--- config.mk ---
export PLATFORM = asap7
export DESIGN_NAME = battle_turn_ctrl
export DESIGN_NICKNAME = d
export VERILOG_FILES = /design/src/rtl/pbs_pkg.sv /design/src/rtl/battle_lfsr.sv /design/src/rtl/battle_turn_ctrl.sv
export SDC_FILE = /design/constraint.sdc
export NUM_CORES = 1
export LEC_CHECK = 0
export BUFFER_PORTS_ARGS = -buffer_cell BUFx2_ASAP7_75t_R
export CAP_MARGIN = 30
export CELL_PAD_IN_SITES_DETAIL_PLACEMENT = 0
export CELL_PAD_IN_SITES_GLOBAL_PLACEMENT = 2
export CORE_MARGIN = 1
export CORE_UTILIZATION = 39
export CORNER = TC
export CTS_CLUSTER_DIAMETER = 50
export CTS_CLUSTER_SIZE = 16
export DETAILED_ROUTE_END_ITERATION = 6
export PLACE_DENSITY_LB_ADDON = 0.25
export SKIP_CTS_REPAIR_TIMING = 1
export SLEW_MARGIN = 10
export SYNTH_ARGS = -nofsm -noshare
export SYNTH_HDL_FRONTEND = slang
export SYNTH_SLANG_ARGS = --single-unit
--- constraint.sdc ---
# times in ps, capacitances in fF
create_clock -name clk -period 620 [get_ports clk]
set_input_delay 93 -clock clk [delete_from_list [all_inputs] [get_ports clk]]
set_output_delay 93 -clock clk [all_outputs]
set_load 3 [all_outputs]
--- src/rtl/pbs_pkg.sv ---
// Shared types and constants for the battle turn controller.
// Used by battle_turn_ctrl and battle_lfsr.
package pbs_pkg;

    localparam int HP_W = 8;

    // Feedback taps b7, b5, b4, b3 of the 8-bit Fibonacci LFSR.
    localparam logic [7:0] LFSR_TAPS = 8'hB8;

    // Move codes presented to the external move table.
    localparam logic [1:0] MV_STRIKE = 2'b00;
    localparam logic [1:0] MV_JAB    = 2'b01;
    localparam logic [1:0] MV_SLAM   = 2'b10;
    localparam logic [1:0] MV_BLAST  = 2'b11;

    // Winner encodings.
    localparam logic [1:0] WIN_NONE = 2'b00;
    localparam logic [1:0] WIN_P1   = 2'b01;
    localparam logic [1:0] WIN_P2   = 2'b10;

    typedef enum logic [2:0] {
        IDLE     = 3'd0,
        COLLECT  = 3'd1,
        A1_FETCH = 3'd2,
        A1_APPLY = 3'd3,
        A2_FETCH = 3'd4,
        A2_APPLY = 3'd5,
        DONE     = 3'd6
    } state_t;

    // HP after taking damage; clamps at zero instead of wrapping.
    function automatic logic [HP_W-1:0] sat_sub(input logic [HP_W-1:0] hp,
                                                input logic [HP_W-1:0] dmg);
        return (hp > dmg) ? (hp - dmg) : '0;
    endfunction

endpackage

--- src/rtl/battle_lfsr.sv ---
// 8-bit Fibonacci LFSR that shifts left every clock out of reset.
// Only the low nibble (the accuracy roll) leaves the block.
module battle_lfsr
    import pbs_pkg::*;
#(
    parameter logic [7:0] SEED = 8'hA5
) (
    input  logic       clk,
    input  logic       rst,
    output logic [3:0] roll
);

    // An all-zero state would lock the register, so a zero seed becomes 1.
    localparam logic [7:0] SEED_EFF = (SEED == 8'h00) ? 8'h01 : SEED;

    logic [7:0] lfsr;

    assign roll = lfsr[3:0];

    // Shift left, feeding the XOR of the tapped bits into bit 0.
    always_ff @(posedge clk or posedge rst) begin
        if (rst) begin
            lfsr <= SEED_EFF;
        end else begin
            lfsr <= {lfsr[6:0], ^(lfsr & LFSR_TAPS)};
        end
    end

endmodule

--- src/rtl/battle_turn_ctrl.sv ---
// Two-player battle sequencer: collects one move per player per turn,
// time-shares the external move table, rolls accuracy and applies
// saturating damage until one player's HP reaches zero.
// Optional critical hits are enabled with the BATTLE_CRIT_EN macro.
//
// Handshake: a move is taken on a clock edge where pN_valid and pN_ready
// are both high; pN_ready is high only in COLLECT while player N has no
// move latched this turn, and drops the cycle after the capture.
module battle_turn_ctrl
    import pbs_pkg::*;
#(
    parameter logic [HP_W-1:0] HP_INIT   = 8'd50,
    parameter logic [7:0]      LFSR_SEED = 8'hA5
) (
    input  logic            clk,
    input  logic            reset,
    input  logic            start,
    input  logic [1:0]      p1_move,
    input  logic            p1_valid,
    output logic            p1_ready,
    input  logic [1:0]      p2_move,
    input  logic            p2_valid,
    output logic            p2_ready,
    output logic [1:0]      mv_sel,
    input  logic [3:0]      mv_dmg,
    input  logic [3:0]      mv_accu,
    output logic [HP_W-1:0] p1_hp,
    output logic [HP_W-1:0] p2_hp,
    output logic            hit,
    output logic            attacker,
    output logic            busy,
    output logic            done,
    output logic [1:0]      winner,
`ifdef BATTLE_CRIT_EN
    output logic            crit,
`endif
    output state_t          dbg_state
);

    state_t          state;
    logic [1:0]      p1_lat;
    logic [1:0]      p2_lat;
    logic [3:0]      dmg_r;
    logic [3:0]      accu_r;
    logic [3:0]      roll;

    logic            cap1;
    logic            cap2;
    logic            both_held;
    logic [1:0]      p1_next;
    logic            hit_now;
    logic            crit_now;
    logic [HP_W-1:0] dmg_eff;
    logic [HP_W-1:0] tgt_hp;
    logic [HP_W-1:0] hp_after;

    assign dbg_state = state;

    battle_lfsr #(
        .SEED (LFSR_SEED)
    ) u_lfsr (
        .clk  (clk),
        .rst  (reset),
        .roll (roll)
    );

    // Handshake captures; ready is only ever high in COLLECT.
    always_comb begin
        cap1      = p1_valid & p1_ready;
        cap2      = p2_valid & p2_ready;
        p1_next   = cap1 ? p1_move : p1_lat;
        both_held = (cap1 | ~p1_ready) & (cap2 | ~p2_ready);
    end

    // Hit decision and post-attack HP of whichever player is the target.
    always_comb begin
        hit_now  = (roll <= accu_r);
        crit_now = 1'b0;
`ifdef BATTLE_CRIT_EN
        crit_now = hit_now && (roll == 4'h0);
`endif
        dmg_eff  = crit_now ? {3'b000, dmg_r, 1'b0} : {4'b0000, dmg_r};
        tgt_hp   = (state == A2_APPLY) ? p1_hp : p2_hp;
        hp_after = hit_now ? sat_sub(tgt_hp, dmg_eff) : tgt_hp;
    end

    // Turn sequencer with all outputs registered.
    always_ff @(posedge clk or posedge reset) begin
        if (reset) begin
            state    <= IDLE;
            p1_hp    <= '0;
            p2_hp    <= '0;
            winner   <= WIN_NONE;
            hit      <= 1'b0;
            attacker <= 1'b0;
            busy     <= 1'b0;
            done     <= 1'b0;
            p1_ready <= 1'b0;
            p2_ready <= 1'b0;
            mv_sel   <= MV_STRIKE;
            p1_lat   <= MV_STRIKE;
            p2_lat   <= MV_STRIKE;
            dmg_r    <= '0;
            accu_r   <= '0;
`ifdef BATTLE_CRIT_EN
            crit     <= 1'b0;
`endif
        end else begin
            hit <= 1'b0;
`ifdef BATTLE_CRIT_EN
            crit <= 1'b0;
`endif
            case (state)
                IDLE, DONE: begin
                    if (start) begin
                        p1_hp    <= HP_INIT;
                        p2_hp    <= HP_INIT;
                        winner   <= WIN_NONE;
                        p1_ready <= 1'b1;
                        p2_ready <= 1'b1;
                        busy     <= 1'b1;
                        done     <= 1'b0;
                        state    <= COLLECT;
                    end
                end
                COLLECT: begin
                    if (cap1) begin
                        p1_lat   <= p1_move;
                        p1_ready <= 1'b0;
                    end
                    if (cap2) begin
                        p2_lat   <= p2_move;
                        p2_ready <= 1'b0;
                    end
                    if (both_held) begin
                        mv_sel   <= p1_next;
                        attacker <= 1'b0;
                        state    <= A1_FETCH;
                    end
                end
                A1_FETCH, A2_FETCH: begin
                    dmg_r  <= mv_dmg;
                    accu_r <= mv_accu;
                    mv_sel <= MV_STRIKE;
                    state  <= (state == A1_FETCH) ? A1_APPLY : A2_APPLY;
                end
                A1_APPLY: begin
                    p2_hp <= hp_after;
                    hit   <= hit_now;
`ifdef BATTLE_CRIT_EN
                    crit  <= crit_now;
`endif
                    if (hp_after == '0) begin
                        winner <= WIN_P1;
                        busy   <= 1'b0;
                        done   <= 1'b1;
                        state  <= DONE;
                    end else begin
                        mv_sel   <= p2_lat;
                        attacker <= 1'b1;
                        state    <= A2_FETCH;
                    end
                end
                A2_APPLY: begin
                    p1_hp <= hp_after;
                    hit   <= hit_now;
`ifdef BATTLE_CRIT_EN
                    crit  <= crit_now;
`endif
                    if (hp_after == '0) begin
                        winner <= WIN_P2;
                        busy   <= 1'b0;
                        done   <= 1'b1;
                        state  <= DONE;
                    end else begin
                        p1_ready <= 1'b1;
                        p2_ready <= 1'b1;
                        state    <= COLLECT;
                    end
                end
                default: begin
                    state <= IDLE;
                end
            endcase
        end
    end

endmodule

==> results of run 1 <==
through the flow:
step	power, mW	instances	hold WS [ps]
6_report	0.6117	523	46.16
5_1_grt	0.6387	523	44.47
4_1_cts	0.6143	523	46.14
3_5_place_dp	0.5631	515	47.58
3_3_place_gp	0.5640	515	47.15
2_1_floorplan	0.5113	399	46.63
logic make-up (layout without fill, tap and decap cells):
group / count (synthesis) / in the layout
AND/OR/NAND/NOR: 116 / 116
adder cells (fa/ha/maj): 2 / 2
flip-flops: 49 / 49
buffers and inverters: 68 / 112
XOR/XNOR: 6 / 6
AO/OA/AOI/OAI: 109 / 109
other: 1 / 49
routing by layer:
| layer | wire [um] | track usage [%] |
|---|---|---|
| M2 | 438 | 17.58 |
| M6 | 0 | 0 |
| M5 | 32 | 2.260 |
| M3 | 540 | 15.62 |
| M7 | 0 | 0 |
| M4 | 67 | 2.102 |
flip-flops by register name (all words and copies together), names as in the netlist:
name	count
dmg_r	4
dbg_state	3
p2_ready	1
p1_hp	8
p2_hp	8
hit	1
u_lfsr.lfsr	8
accu_r	4
busy	1
p1_ready	1
done	1
winner	2
mv_sel	2
attacker	1
p2_lat	2
p1_lat	2
cell type report:
class | count | area (sq um) | area share (%)
clock inverters | 3 | 0.2624 | 0.4727
clock buffers | 5 | 0.5103 | 0.9191
repair buffers | 52 | 3.893 | 7.012
inverters | 52 | 2.391 | 4.307
multi-input cells | 233 | 25.41 | 45.77
tie cells | 49 | 2.143 | 3.860
flip-flops and latches | 49 | 18.57 | 33.46
well taps | 80 | 2.333 | 4.202
cells in the final DEF, fill, tap and decap left out, types with 13 or more instances in the layout:
master,instances
AND2x2,24
AND3x1,20
AO21x1,22
BUFx2,45
DFFASRHQNx1,49
INVx1,48
NAND2x1,20
OA21x2,29
OAI21x1,13
OR3x1,23
TIEHIx1,49
power breakdown:
part / internal [mW] / switching [mW]
clock network: 0.0172 / 0.0333
registers: 0.123 / 0.0286
logic: 0.183 / 0.227
total: 0.323 / 0.289
critical path: cells and delay by family (launching register included):
kind	cells	cell delay [ps]
adders and majority gates	1	18
buffers and inverters	3	87
and+or+nand+nor	4	177
AOI/OAI and AO/OA	6	209
DFF	1	81
how the worst max path moves through the flow:
stage / startpoint / end / slack, ps / depth (start not counted)
floorplan: dbg_state[2] / done / 59 / 15
global placement: dbg_state[0] / done / 48 / 14
detailed placement: dbg_state[0] / done / 39 / 14
CTS: dbg_state[0] / done / 31 / 14
global route: dbg_state[0] / done / 7 / 14
finish: dbg_state[0] / done / 27 / 14
==> summary.md, run 1 <==
| Metric | Value |
|---|---|
| Hold path startpoint | `u_lfsr.lfsr[6]` |
| Worst r2r src | `dbg_state[0]` |
| Final core occ | `between 40% and 50%` |
| Core Region | `119.6 sq um` |
| DP Worst Slack | `38.68 ps` |
| Post-synthesis xor/xnor area fraction | `1.998%` |
| Tcrit/Tclk final | `a little over nine tenths` |
| R2r worst-path depth | `14` |
| Setup TNS | `0 ps` |
| CTS tree | `built` |
| WHS Endpoint | `u_lfsr.lfsr[7]` |
| GRT Total Usage | `7.705%` |
| Final worst-path setup slack | `about 27 ps` |
| Seq/Total Area, Yosys | `38.56%` |
| Chip width | `13.11 um` |
| Boundary Pins | `46` |
| Initial core utilization | `40.29%` |
| Die height | `13.11 um` |
| WL/cell | `2.063 um` |
| Slew Viols, Final | `0` |
| Synth top cells by count | `DFFASRHQNx1 (49), INVx1 (49), OA21x2 (29)` |
| Clk pin slew, worst setup/hold paths | `30 ps` |
| Number of global-route vias before repair | `roughly 3,300` |
| Clk Latency, worst-skew pair | `63 ps` |
| Mapped cell area | `48.17 sq um` |
| Slew HR | `30.89%` |
| Global-route wire length before repair | `roughly 1.7 mm` |
| Simple-gate share of the synthesized area | `21.79%` |
| Max VDD drop | `3.881 mV` |
| Number of fillers in the final layout | `667` |
| HPWL after DPL | `805.4 um` |
| Final wirelength | `approximately 1.1 mm` |
| Hold Crit Depth | `1` |
| Unrepaired setup endpoints after global routing | `no` |
| Share of the synthesized area in the top cell type | `38.56%` |
| Worst-path fanout max | `17` |
| Worst Tran Pin Value | `221.2 ps` |
| Adder-cell share of the synthesized area | `less than 1%` |
| Routed vias | `3,547` |
| Seq cells post-synth | `49` |
| Post-place instance area | `around 55 sq um` |
| Rows | `40` |
| Layout Cell Area excl Fill | `55.52 sq um` |
| Critical path class | `reg2reg` |
| CP arrival | `637 ps` |
| Crit-path cells | `INVx5 -> AND3x1 -> BUFx3 -> AO21x1 -> FAx1 -> INVx1 -> AND5x1 -> AO211x2 -> AO31x2 -> AO31x2 -> AO221x2 -> AND4x1 -> AND3x1 -> OA21x2` |
| Routed Antenna Nets | `0` |
| Area grow syn2layout | `15.25%` |
| Cells after synthesis | `351` |
| Syn Area/Cell | `0.1372 sq um` |
| Grt total ovfl | `0` |
| Setup Skew | `6.445 ps` |
| # setup viols final | `0` |
| Cell variety after synth | `42` |
| FF-to-FF End | `done` |
| Ant diodes | `0` |
| Root buffer selected by CTS | `BUFx4` |
| Area leader, netlist | `DFFASRHQNx1` |
| Initial DRC count | `77` |
| Drt pass-1 iters | `4` |
| I/O Buffers | `45` |
| Post-synthesis compound-gate area fraction | `28.27%` |
| Drt via density | `slightly below 7` |
| Worst Path Required | `664 ps` |
| Worst path slowest cell | `DFFASRHQNx1` |
| Placer Congestion | `0.5675` |
| Max cap viols | `0` |
| CTS buffer count | `5` |
| Tightest Hold Check Type | `reg2reg` |
| Largest family of logic cells by synthesized area | `compound AO/OA/AOI/OAI gates` |
| Dominant synthesized flop cell | `DFFASRHQNx1` |
| Ys async rst share | `100.0%` |
| R2R Setup Slk | `27 ps` |
| Largest net degree at the start of global routing | `50` |
| Sink Count | `49` |
| Max incr delay on CP | `81 ps` |
| # H-tree levels | `2` |
| Status | `finished, final reports clean` |
| Critical Path Source Type | `flop` |
| Fraction of layout cells with a size suffix above 1 | `34.54%` |
| DRC errors left | `0` |
| Top post-synthesis cells by area | `DFFASRHQNx1 (39%), OA21x2 (6.1%), INVx1 (4.4%)` |
| Power Density | `11,020 mW/mm^2` |
| Synth Warn # | `1` |
| Crit. End Element | `flop` |
| Final nets | `460` |
| Clock Path Buffers | `2` |
| Final hold violations | `0` |
| Post-route minimum period | `593.3 ps` |
| Die Footprint | `between 150 and 200 sq um` |
| F_max | `1686 MHz` |
| Lkg Pwr | `38.64 nW` |
No activity file was read; power rests on OpenSTA's default activity.
==> inputs of run 2 (changes only) <==
--- a/config.mk
+++ b/config.mk
@@ -9,6 +9,7 @@
 export CAP_MARGIN = 30
 export CELL_PAD_IN_SITES_DETAIL_PLACEMENT = 0
 export CELL_PAD_IN_SITES_GLOBAL_PLACEMENT = 2
+export CORE_ASPECT_RATIO = 0.9
 export CORE_MARGIN = 1
 export CORE_UTILIZATION = 39
 export CORNER = TC
==> run 2 against run 1 <==
Sequential share of layout area about the same. Critical path type unchanged. Setup slack worse by 10 ps. Largest power group unchanged. Utilization down 0.057 points.
==> summary.md, run 2 (synthesis results as in run 1) <==
| Metric | Value |
|---|---|
| CP Launch Point | `dbg_state[2]` |
| Setup Skew | `4.503 ps` |
| Slew HR | `27.83%` |
| Crit-path cells | `INVx3 -> AND3x1 -> BUFx3 -> AO21x1 -> FAx1 -> INVx1 -> AND5x1 -> AO211x2 -> AO31x2 -> AO31x2 -> AO32x1 -> AND4x1 -> AND3x1 -> OA21x2` |
| Ant diodes | `0` |
| WL/cell | `2.131 um` |
| Max incr delay on CP | `108 ps` |
| DRC errors left | `0` |
| Most frequent cells in the layout | `DFFASRHQNx1 (49), TIEHIx1 (49), INVx1 (48)` |
| HPWL after DPL | `816.7 um` |
| F_max | `1657 MHz` |
| Tightest Hold Check Type | `reg2reg` |
| Worst Path Required | `664 ps` |
| Lkg Pwr | `slightly below 40 nW` |
| Max cap viols | `0` |
| Grt total ovfl | `0` |
| Clk pin slew, worst setup/hold paths | `28 ps` |
| Worst Tran Pin Value | `between 200 and 250 ps` |
| Area grow syn2layout | `15.22%` |
| Rows | `38` |
| # setup viols final | `0` |
| Post-Layout Cell Count | `520` |
| CP arrival | `647 ps` |
| Placer Congestion | `0.5721` |
| Regs by FF count | `p1_hp x8, p2_hp x8, u_lfsr.lfsr x8` |
| Number of global-route vias before repair | `3,427` |
| Slew Viols, Final | `0` |
| Worst-path fanout max | `11` |
| Routed vias | `3,628` |
| DP Worst Slack | `about 29 ps` |
| Status | `finished, final reports clean` |
| Power, Total | `0.6142 mW` |
| GRT Total Usage | `8.028%` |
| Routed Antenna Nets | `0` |
| CTS tree | `built` |
| Clock Path Buffers | `2` |
| Worst path slowest cell | `DFFASRHQNx1` |
| Setup TNS | `0 ps` |
| Root buffer selected by CTS | `BUFx4` |
| Number of instances in the placed design | `a little over 500` |
| Final wirelength | `about 1.1 mm` |
| Layout Cell Area excl Fill | `around 56 sq um` |
| Boundary Pins | `46` |
| Number of fillers in the final layout | `637` |
| Tcrit/Tclk final | `a little over nine tenths` |
| Critical path class | `reg2reg` |
| Die height | `12.54 um` |
| Final hold violations | `0` |
| Post-route minimum period | `between 600 and 700 ps` |
| DR WL M3 | `approximately 520 um` |
| Final worst-path setup slack | `16.38 ps` |
| Fraction of layout cells with a size suffix above 1 | `roughly a third` |
| Die Footprint | `172.0 sq um` |
| Drt via density | `6.977` |
| Initial core utilization | `40.25%` |
| Crit. End Element | `flop` |
| CTS buffer count | `5` |
| # H-tree levels | `2` |
| Unrepaired setup endpoints after global routing | `no` |
| Worst r2r src | `dbg_state[2]` |
| Wire length on M4 | `approximately 95 um` |
| Critical Path Source Type | `flop` |
| Final nets | `around 460` |
| Sink Count | `slightly below 50` |
| Core Region | `119.7 sq um` |
| I/O Buffers | `45` |
| Chip width | `13.72 um` |
| Power Density | `11,070 mW/mm^2` |
| DRT M2 WL | `between 400 and 500 um` |
| Post-place instance area | `54.81 sq um` |
| Initial DRC count | `66` |
| Hold path startpoint | `u_lfsr.lfsr[6]` |
| Drt pass-1 iters | `4` |
| Max VDD drop | `2.342 mV` |
| Clk Latency, worst-skew pair | `61 ps` |
| Largest net degree at the start of global routing | `50` |
| Global-route wire length before repair | `1.776 mm` |
[run 2: final timing paths]
path	end	slack (ps)	cells after the start
worst max-delay path	done	16	14
worst min-delay path	u_lfsr.lfsr[7]	44	1
worst max register to register	done	16	14
worst min register to register	u_lfsr.lfsr[7]	44	1
max in group asynchronous	u_lfsr.lfsr[7]	448	2
min in group asynchronous	u_lfsr.lfsr[4]	81	2
[run 2: final cells by class]
| cell class | count | area (sq um) | share of cell area [%] |
|---|---|---|---|
| timing repair buffer | 54 | 4.068 | 7.329 |
| tie | 49 | 2.143 | 3.861 |
| tap | 76 | 2.216 | 3.993 |
| clock inverter | 2 | 0.1895 | 0.3415 |
| inverter | 52 | 2.391 | 4.308 |
| clock buffer | 5 | 0.5103 | 0.9194 |
| multi-input combinational | 233 | 25.41 | 45.78 |
| sequential | 49 | 18.57 | 33.46 |
[run 2: power by group]
group / total (mW) / leakage (nW) / switching, mW / internal, mW
registers: 0.155 / 8.33 / 0.0319 / 0.123
clock network: 0.0491 / 0.827 / 0.0324 / 0.0166
logic: 0.410 / 29.7 / 0.225 / 0.185
[run 2: critical path, delay by kind of cell (launching register included)]
family | cells | cell delay, ps
AOI/OAI and AO/OA | 6 | 205
buffers and inverters | 3 | 78
adders and majority gates | 1 | 18
DFF | 1 | 108
and+or+nand+nor | 4 | 172
[run 2: metal layers]
layer / global-route usage [%] / share of wire [%] / vias to the layer above
M1: - / - / 1356
M2: 19.33 / 41 / 2034
M3: 15.17 / 47 / 200
M4: 2.181 / 8.6 / 38
M5: 2.730 / 3.5 / 0
M6: 0 / 0 / 0
M7: 0 / 0 / -
[run 2: metrics by stage]
stage                     hold WS, ps  utilization, %
after floorplan                 46.63               -
after global placement          47.04           45.80
after detailed placement        47.31           45.80
after CTS                       44.27           46.38
after global routing            44.52           46.38
final                           43.73           46.38
